<file path="src/rtl/norm_round_ctrl.sv">
// norm_round_ctrl: multi-cycle normalize-and-round sequencer for the FP result path.
// Takes sign / biased exponent / 28-bit extended mantissa, normalizes one bit per
// cycle and rounds on the 4 guard bits. It returns a single-precision exponent,
// a fraction and status flags.
// Optional build macro: ROUND_RNE_EN selects round-to-nearest-even.
// When it is undefined, the block rounds half-up.
//
// Handshake rule on both sides: a transfer happens on the rising clock edge where
// valid and ready are both high. The producer holds valid and data stable until
// that edge. in_ready is high only in IDLE. out_valid is high only in DONE.
//
// Output fraction: the hidden one at M[26] is dropped. The 22 extended fraction
// bits M[25:4] sit in out_mantis[21:0], and out_mantis[22] is always zero.
module norm_round_ctrl (
  input  logic        clk,
  input  logic        rst_n,
  input  logic        in_valid,
  output logic        in_ready,
  input  logic        in_sign,
  input  logic [7:0]  in_exp,
  input  logic [27:0] in_mantis,
  output logic        out_valid,
  input  logic        out_ready,
  output logic        out_sign,
  output logic [7:0]  out_exp,
  output logic [22:0] out_mantis,
  output logic        out_ovf,
  output logic        out_uf,
  output logic        out_inexact
);

  typedef enum logic [1:0] {
    S_IDLE  = 2'd0,
    S_NORM  = 2'd1,
    S_ROUND = 2'd2,
    S_DONE  = 2'd3
  } state_t;

  // state_q is the FSM state that checkers bind to
  state_t      state_q, state_d;
  logic        sign_q;
  logic [8:0]  exp_q;   // 9 bits so 255+1 and 256+1 never wrap
  logic [27:0] man_q;

  logic        in_zero;
  logic        norm_carry, norm_hidden, norm_flush;
  logic        round_inc, round_ovf, round_inexact;
  logic [23:0] round_sum;
  logic [21:0] round_frac;
  logic [8:0]  round_exp;

  assign in_zero     = (in_mantis == 28'd0);
  assign norm_carry  = man_q[27];
  assign norm_hidden = man_q[26];
  assign norm_flush  = (exp_q <= 9'd1);

  // Round step: the increment lands on the ulp (bit 4); a carry out renormalizes by one
  always_comb begin
`ifdef ROUND_RNE_EN
    round_inc = man_q[3] & ((|man_q[2:0]) | man_q[4]);
`else
    round_inc = man_q[3];
`endif
    round_sum     = man_q[27:4] + {23'd0, round_inc};
    round_inexact = |man_q[3:0];
    if (round_sum[23]) begin
      round_frac = round_sum[22:1];
      round_exp  = exp_q + 9'd1;
    end else begin
      round_frac = round_sum[21:0];
      round_exp  = exp_q;
    end
    round_ovf = (round_exp >= 9'd255);
  end

  // State register
  always_ff @(posedge clk or negedge rst_n) begin
    if (!rst_n) state_q <= S_IDLE;
    else        state_q <= state_d;
  end

  // Next-state logic
  always_comb begin
    state_d = state_q;
    case (state_q)
      S_IDLE:  if (in_valid) state_d = in_zero ? S_DONE : S_NORM;
      S_NORM: begin
        if (norm_carry || norm_hidden) state_d = S_ROUND;
        else if (norm_flush)           state_d = S_DONE;
      end
      S_ROUND: state_d = S_DONE;
      S_DONE:  if (out_ready) state_d = S_IDLE;
      default: state_d = S_IDLE;
    endcase
  end

  // Handshake outputs decoded from state
  always_comb begin
    in_ready  = (state_q == S_IDLE);
    out_valid = (state_q == S_DONE);
  end

  // Working registers and result registers; results load only on entry to DONE
  always_ff @(posedge clk or negedge rst_n) begin
    if (!rst_n) begin
      sign_q      <= 1'b0;
      exp_q       <= 9'd0;
      man_q       <= 28'd0;
      out_sign    <= 1'b0;
      out_exp     <= 8'd0;
      out_mantis  <= 23'd0;
      out_ovf     <= 1'b0;
      out_uf      <= 1'b0;
      out_inexact <= 1'b0;
    end else begin
      case (state_q)
        S_IDLE: begin
          if (in_valid) begin
            sign_q <= in_sign;
            exp_q  <= {1'b0, in_exp};
            man_q  <= in_mantis;
            if (in_zero) begin
              out_sign    <= in_sign;
              out_exp     <= 8'd0;
              out_mantis  <= 23'd0;
              out_ovf     <= 1'b0;
              out_uf      <= 1'b0;
              out_inexact <= 1'b0;
            end
          end
        end
        S_NORM: begin
          if (norm_carry) begin
            // right shift keeps the dropped bit as sticky in bit 0
            man_q <= {1'b0, man_q[27:2], man_q[1] | man_q[0]};
            exp_q <= exp_q + 9'd1;
          end else if (norm_hidden) begin
            man_q <= man_q;
          end else if (norm_flush) begin
            out_sign    <= sign_q;
            out_exp     <= 8'd0;
            out_mantis  <= 23'd0;
            out_ovf     <= 1'b0;
            out_uf      <= 1'b1;
            out_inexact <= 1'b1;
          end else begin
            man_q <= {man_q[26:0], 1'b0};
            exp_q <= exp_q - 9'd1;
          end
        end
        S_ROUND: begin
          out_sign    <= sign_q;
          out_uf      <= 1'b0;
          out_inexact <= round_inexact;
          if (round_ovf) begin
            out_exp    <= 8'hFF;
            out_mantis <= 23'd0;
            out_ovf    <= 1'b1;
          end else begin
            out_exp    <= round_exp[7:0];
            out_mantis <= {1'b0, round_frac};
            out_ovf    <= 1'b0;
          end
        end
        default: begin
          man_q <= man_q;
        end
      endcase
    end
  end

endmodule
</file>
<file path="config.mk">
export PLATFORM = asap7
export DESIGN_NAME = norm_round_ctrl
export DESIGN_NICKNAME = d
export VERILOG_FILES = /design/src/rtl/norm_round_ctrl.sv
export SDC_FILE = /design/constraint.sdc
export NUM_CORES = 1
export LEC_CHECK = 0
export BUFFER_PORTS_ARGS = -buffer_cell BUFx2_ASAP7_75t_R
export CORE_MARGIN = 0.75
export CORE_UTILIZATION = 50
export CORNER = BC
export CTS_BUF_LIST = BUFx2_ASAP7_75t_R BUFx4_ASAP7_75t_R BUFx8_ASAP7_75t_R
export CTS_CLUSTER_DIAMETER = 25
export CTS_CLUSTER_SIZE = 20
export DETAILED_ROUTE_END_ITERATION = 16
export PLACE_DENSITY = 0.7
export SETUP_SLACK_MARGIN = 2.0
export SYNTH_ARGS = -nofsm -noshare
export SYNTH_HDL_FRONTEND = slang
export SYNTH_SLANG_ARGS = --single-unit
</file>
<file path="constraint.sdc">
# times in ps, capacitances in fF
create_clock -name clk -period 481 [get_ports clk]
set_input_delay 96.2 -clock clk [delete_from_list [all_inputs] [get_ports clk]]
set_output_delay 96.2 -clock clk [all_outputs]
set_load 1 [all_outputs]
</file>
### After elaboration in Yosys (flattened, before gate mapping)

Index checks and enable logic that the tools add are counted.

| operators by class | value |
|---|---|
| add/subtract/negate cells | 3 |
| $lt $le $gt $ge | 2 |
| eq/ne operators | 12 |
| mux-type cells | 50 |
| bitwise operators | 1 |
| reductions and logical operators | 11 |

Operators by type and width:

| cell | count |
|---|---|
| $mux 23 | 5 |
| $mux 27 | 3 |
| $pmux 23 s3 | 1 |
| $pmux 28 s2 | 1 |
| $mux 8 | 6 |
| $mux 9 | 5 |
| $mux 22 | 2 |
| $logic_not 28->1 | 1 |
| $mux 28 | 1 |
| $add 24x1->24 | 1 |
| $pmux 8 s3 | 1 |
| $pmux 9 s2 | 1 |
| $mux 1 | 14 |
| $pmux 1 s3 | 4 |
| $mux 2 | 5 |
| $add 9x1->9 const B | 1 |
| $ge 9x8->1 const B | 1 |
| $le 9x1->1 const B | 1 |
| $ne 3x3->1 const B | 3 |
| $sub 9x1->9 const B | 1 |
| $ne 2x2->1 const B | 4 |
| $pmux 2 s4 | 1 |
| $reduce_and 6->1 | 1 |
| $eq 2x2->1 const B | 2 |
| 11 further kinds | 13 |

| word-level totals | value |
|---|---|
| flip-flop bits (word level) | 75 |
| input bits | 41 |
| output and inout port bits | 37 |
| word-level logic and storage cells | 90 |

### Longest topological paths before layout

Gate-level depths: netlist (run 1).

| depth | value |
|---|---|
| depth in word-level cells | 5 |
| depth in mapped cells | 12 |
| gate-level depth less buffers | 7 |

### Worst setup path before layout (run 1)

No wires, ideal clock.

| timing | value |
|---|---|
| kind | register to register |
| from | register man_q[6] |
| to | register out_mantis[0] |
| library setup time | 15.7 ps |
| arrival time | 271.4 ps |
| data required time | 465.3 ps |
| path slack | 194.0 ps |
| cell stages (with the launch flop) | 11 |
| buffers on the path | 3 |
| clock period less this slack | 287.0 ps |
| path through | DFFASRHQNx1 -> OR5x1 -> BUFx3 -> OR3x1 -> BUFx6f -> OA21x2 -> OR3x1 -> AND4x2 -> OR3x2 -> BUFx6f -> OAI22x1 |

| between the ends | value |
|---|---|
| longest elaborated chain between the ends | 5 |
| elaborated cells between the ends (all ways) | 6 |
| those cells by class | add/sub (1); order compare (1); mux (4) |

RTL lines:

| element | line | source |
|---|---|---|
| start, declared | 43 | `logic [27:0] man_q;` |
| start signal, assigned | 121 | `man_q <= in_mantis;` |
| start signal, assigned | 135 | `man_q <= {1'b0, man_q[27:2], man_q[1] \| man_q[0]};` |
| start signal, assigned | 138 | `man_q <= man_q;` |
| $add 24x1->24 (*) | 64 | `round_sum = man_q[27:4] + {23'd0, round_inc};` |
| $mux 9 | 66 | `if (round_sum[23]) begin` |
| $ge 9x8->1 | 73 | `round_ovf = (round_exp >= 9'd255);` |
| $mux 22 (*) | 155 | `if (round_ovf) begin` |
| $pmux 23 s3 (*) | 116 | `case (state_q)` |
| end signal, assigned | 161 | `out_mantis <= {1'b0, round_frac};` |
| end, declared | 26 | `output logic [22:0] out_mantis,` |

Mark *: on every way between the ends. The rest lies on a longest branch, timed or not.
A chain may end at the register's enable or synchronous reset.

### Final worst setup path (run 1)

| timing | value |
|---|---|
| from | register man_q[3] |
| to | register out_mantis[8] |

The elaborated chain is that of the path after synthesis.

==> metrics.md, run 1 <==
| Metric | Value |
|---|---|
| Hold-fix buffers, CTS | `0` |
| Avg Cell Area, Syn | `0.132 um^2` |
| Antenna Nets Post-Route | `0` |
| Vias per Instance | `7.70` |
| Dpl cells | `775` |
| Number of different library cells in the post-synthesis netlist | `36` |
| Via count | `6093` |
| P_sw | `760 uW` |
| Worst-Margin Slew | `275 ps` |
| Maximum fanout along the worst path | `22` |
| RSZ-0062 raised after global routing | `no` |
| Max IR drop VDD | `5.68 mV` |
| Clock share of power | `8.1%` |
| IO Count | `78` |
| Initial Utilization | `51.0%` |
| Final worst path period need | `369 ps` |
| Fin crit share | `76.7%` |
| Fmax | `2710 MHz` |
| Layout cell share with drive strength beyond 1 | `29.0%` |
| Clk buf depth | `2` |
| Sequential Power Share | `31.2%` |
| Critical setup path kind | `flop to flop` |
| DRT M2 WL | `602 um` |
| Final Hold Vio Count | `0` |
| # diodes | `0` |
| IO buf count | `76` |
| DP Wirelength | `1.28 mm` |
| # clock sinks | `74` |
| Nets | `737` |
| Max-slew violation count | `0` |
| Cells after Synth | `578` |
| WP data arrival | `402 ps` |
| Critical Path RT | `513 ps` |
| Max_cap viols | `0` |
| CTS tree | `built` |
| Clock transition at the registers of the reported paths | `17 ps` |
| Register area share after synthesis | `36.8%` |
| Largest net degree at the start of global routing | `75` |
| Register bit count reported by yosys | `74` |
| Overflow after GRT | `0` |
| # rows | `45` |
| Synthesized cell area | `76.3 um^2` |
| CP Capture Type | `flop` |
| Clock H-tree levels | `3` |
| Gpl congestion | `0.593` |
| CORE AREA | `150 um^2` |
| Static Leak | `39.8 nW` |
| HP Class | `flop to flop` |
| Wirelength per Cell | `2.17 um` |
| Switching share of total power | `43.0%` |
| Syn. warnings | `1` |
| Post-CTS Resized | `0` |
| Final std cells w/o fill | `791` |
| Clock Skews | `3.26 ps` |
| Gr usage total | `11.1%` |
| Num CTS Buffers | `9` |
| Die ar. | `192 um^2` |
| Drt initial violations | `231` |
| Root Buffer Master | `BUFx4` |
| P&R area growth vs syn | `12.5%` |
| Clock latency on the worst-skew pair | `48 ps` |
| Setup bufs post-CTS | `0` |
| Drt drc | `0` |
| Number of global-route vias before repair | `5564` |
| Status | `finished clean` |
| Final setup viols | `0` |
| Slew headroom | `14.1%` |
| Drt total wl | `1.72 mm` |
| Logic gate share of total power | `60.7%` |
| DRT Pass-1 Iters | `4` |
| M4 wire len | `209 um` |
| P_int | `1.01 mW` |
| First-pass GRT wire length | `2.72 mm` |
| PD cells | `20600 mW/mm^2` |
| Total Neg Setup Slack | `0 ps` |
| Chip Width | `13.9 um` |
| Die H | `13.9 um` |
| CP startpoint kind | `flop` |
| WL M3 | `837 um` |
[registers in the layout, indices dropped and copies added (netlist names)]
name and count:
out_uf 1, out_inexact 1, exp_q 9, state_q 2, out_sign 1, sign_q 1
out_exp 8, man_q 28, out_ovf 1, out_mantis 22
[worst max-delay path, cell delays in order (launching register included)]
cell         delay [ps]
DFFASRHQNx1          61
OR5x1                54
OR3x1                49
OAI21x1              50
AND3x1               31
XNOR2x1              12
OR3x2                56
OAI22x1              25
[area by class of cell]
class | instances | area [um^2]
inverter | 82 | 3.59
sequential | 74 | 28.1
timing repair buffer | 79 | 5.92
clock inverter | 3 | 0.175
fill | 860 | 63.8
clock buffer | 13 | 1.31
tap | 90 | 2.62
tie | 75 | 3.28
multi-input combinational | 375 | 40.9
[cell usage in the layout (no fill, tap or decap), drive strengths merged]
cell type  count
BUF           92
INV           85
DFFASRHQN     74
TIEHI         74
AO21          57
AO221         39
OA21          38
OR3           32
AND2          25
OAI22         23
AND3          21
NAND2         21
XNOR2         18
OR4           15
NOR2          14
OA211         13
AOI21         12
OR2            9
AO32           9
OAI21          8
OR5            5
NOR3           3
AO22           3
AND4           3
AND5           2
AO222          2
AOI22          1
AOI211         1
AOI221         1
TIELO          1
[through the flow]
stage | total power [mW] | hold WS [ps] | util, % | worst slack [ps] | instance area [um^2]
after CTS | 1.76 | 39.0 | 57.4 | 118 | 85.8
after global routing | 1.83 | 39.2 | 57.4 | 101 | 85.8
after floorplan | 1.49 | 37.3 | - | 194 | 79.5
final | 1.77 | 38.5 | 57.4 | 112 | 85.8
after global placement | 1.60 | 38.4 | 56.2 | 128 | 84.1
after detailed placement | 1.62 | 38.8 | 56.4 | 120 | 84.3
[metal layers]
layer,up-vias,part of all wire (%),GRT usage (%)
M1,2232,-,-
M2,3284,35,24.8
M3,482,49,22.1
M4,93,12,3.71
M5,2,3.8,3.64
M6,0,0,0
M7,-,0,0
[final timing paths]
kind	start	to	slack, ps	depth (start not counted)
setup / recovery	man_q[3]	out_mantis[8]	112	7
hold / removal	out_mantis[16]	out_mantis[16]	39	1
setup reg to reg	man_q[3]	out_mantis[8]	112	7
hold reg to reg	out_mantis[16]	out_mantis[16]	39	1
max in group asynchronous	rst_n	out_mantis[20]	332	1
min in group asynchronous	rst_n	exp_q[1]	82	1
[power by group through the flow]
stage | logic [mW] | registers [mW] | clock network (mW)
global route | 1.12 | 0.559 | 0.151
global placement | 1.05 | 0.551 | 0
CTS | 1.07 | 0.549 | 0.145
detailed placement | 1.07 | 0.555 | 0
finish | 1.07 | 0.551 | 0.144
floorplan | 1.00 | 0.486 | 0
[Yosys cell counts, drive strengths merged]
master     instances  area (um^2)
BUF               45         3.70
OR5                5        0.583
AO221             39         5.69
OA211             13         1.52
OR3               32         2.83
OR2                9        0.787
NAND2             21         1.90
AO222              2        0.350
INV               82         3.59
NOR3               3        0.481
NOR2              14         1.22
AND3              21         1.84
AND4               3        0.321
AO22               3        0.394
TIELO              1       0.0437
AO32               9         1.05
AND5               2        0.233
DFFASRHQN         74         28.1
OAI22             23         3.35
OAI21              8        0.933
AOI221             1        0.204
OR4               15         1.53
OA21              38         3.88
AOI22              1        0.146
AND2              25         2.19
AOI21             12         1.40
TIEHI              1       0.0437
XNOR2             18         2.90
AOI211             1        0.175
AO21              57         4.99
[kinds of logic (layout without fill, tap and decap cells)]
group / Yosys count / count (layout) / share of synthesized area, %
flops: 74 / 74 / 36.8
compound gates: 207 / 207 / 31.5
buf+inv: 127 / 177 / 9.55
simple gates: 150 / 150 / 18.2
xor+xnor: 18 / 18 / 3.80
other cells: 2 / 75 / 0.115
(Power assumes the default switching activity.)
==> run 2: changes to the inputs <==
clock period = 370 ps   (was 481 ps; I/O delays follow)
==> metrics.md, run 2 (same netlist as run 1, synthesis figures left out) <==
| Metric | Value |
|---|---|
| CP startpoint kind | `flop` |
| Max-slew violation count | `0 (unchanged)` |
| Gr usage total | `10.9% (-0.22 points)` |
| Max_cap viols | `0 (unchanged)` |
| Clock Skews | `3.77 ps (+0.510 ps)` |
| Clock transition at the registers of the reported paths | `18 ps (+2 ps)` |
| Drt total wl | `1.70 mm (-1.1%)` |
| Hold-fix buffers, CTS | `0 (unchanged)` |
| DRT M2 WL | `614 um (+2.0%)` |
| Initial Utilization | `51.0% (unchanged)` |
| Chip Width | `13.9 um (unchanged)` |
| Fin crit share | `88.8% (+12 points)` |
| Min setup slack post-route | `41.4 ps (-70.5 ps)` |
| Root Buffer Master | `BUFx4` |
| WHS | `38.4 ps (-0.117 ps)` |
| Placement Cell Area | `85.2 um^2 (+1.1%)` |
| Reg2Reg Depth | `8 (+1)` |
| # fillers | `855 (-0.58%)` |
| Layout cell share with drive strength beyond 1 | `29.9% (+0.90 points)` |
| M4 wire len | `182 um (-13%)` |
| DRT Pass-1 Iters | `4 (unchanged)` |
| Drt drc | `0 (unchanged)` |
| Clock latency on the worst-skew pair | `48 ps (about the same)` |
| Final Hold Vio Count | `0 (unchanged)` |
| Vias per Instance | `7.78 (+0.98%)` |
| RSZ-0062 raised after global routing | `no` |
| Gpl congestion | `0.572 (-3.6%)` |
| Overflow after GRT | `0 (unchanged)` |
| Worst-Margin Slew | `137 ps (-138 ps)` |
| PD cells | `26800 mW/mm^2 (+30%)` |
| IO buf count | `76 (unchanged)` |
| Largest net degree at the start of global routing | `40 (-47%)` |
| Pre-CTS WS | `56.4 ps (-63.1 ps)` |
| R2R Setup Slk | `41 ps (-71 ps)` |
| # rows | `45 (unchanged)` |
| Maximum fanout along the worst path | `22 (unchanged)` |
| Number of global-route vias before repair | `5479 (-1.5%)` |
| Critical hold path startpoint | `in_exp[3]` |
| Nets | `746 (+1.2%)` |
| CORE AREA | `150 um^2 (unchanged)` |
| Top reg by flops | `man_q` |
| Clk buf depth | `2 (unchanged)` |
| Clock H-tree levels | `3 (unchanged)` |
| Total Neg Setup Slack | `0 ps (unchanged)` |
| CP Capture Type | `flop` |
| Critical Path RT | `402 ps (-112 ps)` |
| Most frequent cells in the layout | `INVx1 (82), BUFx2 (78), DFFASRHQNx1 (74), TIEHIx1 (74), AO21x1 (57)` |
| Flip-flop count of the largest register after layout | `28 (unchanged)` |
| Fmax | `3040 MHz (+12%)` |
| WP data arrival | `361 ps (-41 ps)` |
| Register area | `28.1 um^2 (unchanged)` |
| Worst R2R End | `out_mantis[2]` |
| DP Wirelength | `1.28 mm (+0.35%)` |
| Dpl cells | `784 (+1.2%)` |
| Crit Reg-Reg Startpoint | `man_q[3]` |
| Final std cells w/o fill | `800 (+1.1%)` |
| Final setup viols | `0 (unchanged)` |
| Final core utilization | `58.1% (+0.75 points)` |
| Max IR drop VDD | `6.27 mV (+10%)` |
| Die ar. | `192 um^2 (unchanged)` |
| # clock sinks | `74 (unchanged)` |
| Status | `finished clean` |
| Via count | `6223 (+2.1%)` |
| Antenna Nets Post-Route | `0 (unchanged)` |
| Slew headroom | `57.1% (+43 points)` |
| Wirelength per Cell | `2.12 um (-2.2%)` |
| Post-CTS Resized | `0 (unchanged)` |
| Tot Pwr | `2.33 mW (+32%)` |
| Die H | `13.9 um (unchanged)` |
| Hold depth | `3 (+2)` |
| WL M3 | `849 um (+1.4%)` |
| Num CTS Buffers | `9 (unchanged)` |
| Drt initial violations | `139 (-40%)` |
| P&R area growth vs syn | `13.9%` |
| Biggest regs | `man_q: 28 flops, out_mantis: 22 flops, exp_q: 9 flops` |
| CTS tree | `built` |
| Design Area, Final | `87.0 um^2 (+1.3%)` |
| HP Class | `input pin to flop` |
| Static Leak | `41.0 nW (+3.2%)` |
| IO Count | `78 (unchanged)` |
| Hold Path Sink | `exp_q[3]` |
| Footprint of the multi-input gates | `40.9 um^2 (unchanged)` |
| First-pass GRT wire length | `2.68 mm (-1.4%)` |
| Final worst path period need | `329 ps (-40.5 ps)` |
| Most common cell after layout, fill and taps aside | `INVx1` |
| Critical setup path kind | `flop to flop` |
| # diodes | `0 (unchanged)` |
| Setup bufs post-CTS | `0 (unchanged)` |
-- run 2: metal layers --
| metal | GRT usage [%] | vias up |
|---|---|---|
| M7 | 0 | - |
| M6 | 0 | 0 |
| M5 | 3.21 | 2 |
| M4 | 2.20 | 78 |
| M3 | 22.2 | 456 |
| M2 | 25.3 | 3437 |
| M1 | - | 2250 |
-- run 2: critical path, stage by stage, from the launching register on --
cell         delay [ps]
DFFASRHQNx1          62
OR5x1                53
OR3x1                35
OR3x2                42
AND3x1               21
XNOR2x1              18
OR3x2                27
BUFx6f               18
OAI22x1              17
-- run 2: worst max path at each step --
stage               startpoint            end  slack, ps  depth (start not counted)
floorplan             man_q[6]  out_mantis[0]         83                         10
global placement      man_q[3]  out_mantis[8]         57                          8
detailed placement    man_q[3]  out_mantis[8]         56                          8
CTS                   man_q[3]  out_mantis[8]         52                          8
global route          man_q[3]  out_mantis[8]         39                          8
finish                man_q[3]  out_mantis[2]         41                          8
-- run 2: final cells by class --
| type | instances | share of cell area [%] |
|---|---|---|
| Sequential cell | 74 | 32.3 |
| Clock buffer | 14 | 1.83 |
| Inverter | 82 | 4.12 |
| Multi-Input combinational cell | 375 | 47.0 |
| Tie cell | 75 | 3.77 |
| Clock inverter | 2 | 0.134 |
| Tap cell | 90 | 3.02 |
| Timing Repair Buffer | 88 | 7.85 |
-- run 2: power by group --
group | total, mW | leakage (nW) | switching, mW | internal, mW
sequential | 0.706 | 8.58 | 0.191 | 0.515
clock | 0.207 | 1.29 | 0.104 | 0.103
combinational | 1.42 | 31.1 | 0.696 | 0.719
total | 2.33 | 41.0 | 0.991 | 1.34
==> run 3: changes to the inputs <==
PLACE_DENSITY = 0.73   (was 0.7)
SKIP_CTS_REPAIR_TIMING = 1   (was not set)
TNS_END_PERCENT = 30   (was not set)
clock period = 276 ps   (was 370 ps; I/O delays follow)
==> metrics.md, run 3 (same netlist as run 1, synthesis figures left out) <==
| Metric | Value |
|---|---|
| CORE AREA | `150 um^2 (unchanged)` |
| PD cells | `36000 mW/mm^2 (+34%)` |
| Chip Width | `13.9 um (unchanged)` |
| IO buf count | `76 (unchanged)` |
| Die ar. | `192 um^2 (unchanged)` |
| Clock H-tree levels | `3 (unchanged)` |
| CP Capture Type | `flop` |
| Most common cell after layout, fill and taps aside | `INVx1` |
| Reg2Reg Depth | `8 (unchanged)` |
| Drt initial violations | `248 (+78%)` |
| Clock latency on the worst-skew pair | `47 ps (about the same)` |
| Max_cap viols | `0 (unchanged)` |
| Gpl congestion | `0.608 (+6.2%)` |
| M4 usage in global routing | `2.58% (+0.37 points)` |
| Nets | `788 (+5.6%)` |
| Wirelength per Cell | `2.09 um (-1.2%)` |
| RSZ-0062 raised after global routing | `no` |
| Gr usage total | `11.3% (+0.48 points)` |
| Clock Skews | `3.15 ps (-0.621 ps)` |
| Num CTS Buffers | `9 (unchanged)` |
| R2R Setup Slk | `9 ps (-32 ps)` |
| Final Hold Vio Count | `0 (unchanged)` |
| Top reg by flops | `man_q` |
| Status | `finished clean` |
| Overflow after GRT | `0 (unchanged)` |
| Design Area, Final | `90.3 um^2 (+3.9%)` |
| Vias per Instance | `7.52 (-3.3%)` |
| Number of global-route vias before repair | `5797 (+5.8%)` |
| # diodes | `0 (unchanged)` |
| Drt drc | `0 (unchanged)` |
| Final worst path period need | `267 ps (-61.9 ps)` |
| Final core utilization | `60.4% (+2.2 points)` |
| Clk buf depth | `2 (unchanged)` |
| Worst-Margin Slew | `96.8 ps (-40.4 ps)` |
| CP startpoint kind | `flop` |
| Most frequent cells in the layout | `INVx1 (82), BUFx2 (76), DFFASRHQNx1 (74), TIEHIx1 (74), AO21x1 (57)` |
| Worst R2R End | `out_mantis[18]` |
| Static Leak | `44.1 nW (+7.5%)` |
| Tot Pwr | `3.25 mW (+40%)` |
| M2 Track Usage GR | `25.8% (+0.52 points)` |
| Flip-flop count of the largest register after layout | `28 (unchanged)` |
| Fmax | `3750 MHz (+23%)` |
| Routing usage on M3 | `23.9% (+1.7 points)` |
| Biggest regs | `man_q: 28 flops, out_mantis: 22 flops, exp_q: 9 flops` |
| Die H | `13.9 um (unchanged)` |
| Final setup viols | `0 (unchanged)` |
| P&R area growth vs syn | `18.3%` |
| First-pass GRT wire length | `2.81 mm (+4.8%)` |
| # clock sinks | `74 (unchanged)` |
| Critical setup path kind | `flop to flop` |
| WP data arrival | `300 ps (-61 ps)` |
| CTS tree | `built` |
| Maximum fanout along the worst path | `6 (-73%)` |
| Fin crit share | `96.7% (+7.8 points)` |
| Via count | `6304 (+1.3%)` |
| Largest net degree at the start of global routing | `49 (+23%)` |
| Total Neg Setup Slack | `0 ps (unchanged)` |
| Max IR drop VDD | `8.72 mV (+39%)` |
| IO Count | `78 (unchanged)` |
| Slew headroom | `69.7% (+13 points)` |
| Root Buffer Master | `BUFx4` |
| Max-slew violation count | `0 (unchanged)` |
| Drt total wl | `1.76 mm (+3.5%)` |
| Placement Cell Area | `88.9 um^2 (+4.2%)` |
| Clock transition at the registers of the reported paths | `16 ps (-2 ps)` |
| # rows | `45 (unchanged)` |
| Initial Utilization | `51.0% (unchanged)` |
| DP Wirelength | `1.37 mm (+6.8%)` |
| Top Usage Layer GRT | `M2` |
| HP Class | `input pin to asynchronous set/reset pin` |
| Layout cell share with drive strength beyond 1 | `33.4% (+3.6 points)` |
| DRT Pass-1 Iters | `4 (unchanged)` |
| Antenna Nets Post-Route | `0 (unchanged)` |
| Crit Reg-Reg Startpoint | `man_q[9]` |
| Critical Path RT | `309 ps (-93 ps)` |
==> run 3: cell count changes in the layout (fill, tap and decap cells not counted) <==
cell / previous run / this run
BUFx2: 78 / 76
BUFx3: 8 / 51
BUFx6f: 4 / 3
INVx2: 2 / 0
==> run 3: layout make-up <==
type                            instances  area [um^2]
Clock buffer                           12         1.44
Inverter                               82         3.59
Sequential cell                        74         28.1
Multi-Input combinational cell        375         40.9
Fill cell                             840         59.3
Tie cell                               75         3.28
Tap cell                               90         2.62
Timing Repair Buffer                  130         10.4
==> run 3: how the worst max path moves through the flow <==
stage / from / to / depth (start not counted)
floorplan: man_q[6] / out_mantis[0] / 10
global placement: man_q[7] / out_mantis[18] / 8
detailed placement: man_q[9] / out_mantis[18] / 8
CTS: man_q[7] / out_mantis[18] / 8
global route: man_q[7] / out_mantis[18] / 8
finish: man_q[9] / out_mantis[18] / 8
==> run 3: routing by layer <==
metal	wire length, um	share of wire [%]	up-vias
M1	-	-	2331
M2	606	35	3409
M4	203	12	75
M5	44	2.5	0
M3	900	51	489
M6	0	0	0
M7	0	0	-
==> run 3: worst max-delay path: stages (launching register included) <==
cell,delay [ps]
DFFASRHQNx1,50
OR4x1,31
OR3x1,31
BUFx3,23
OR4x1,32
OR3x1,30
AND2x2,19
AO221x1,23
OAI22x1,11
==> run 3: report_power, final <==
part	switching [mW]	internal [mW]	leakage [nW]
Sequential	0.154	0.690	8.58
Combinational	1.07	1.08	34.4
Clock	0.130	0.126	1.14
==> run 3: stage by stage <==
step | hold WS [ps] | setup WS [ps] | cells
4_1_cts | 19.1 | 11.5 | 838
5_1_grt | 18.3 | 2.34 | 838
2_1_floorplan | 37.3 | -9.44 | 651
3_5_place_dp | 39.0 | 14.3 | 826
3_3_place_gp | 38.5 | 16.7 | 826
6_report | 16.2 | 9.21 | 838
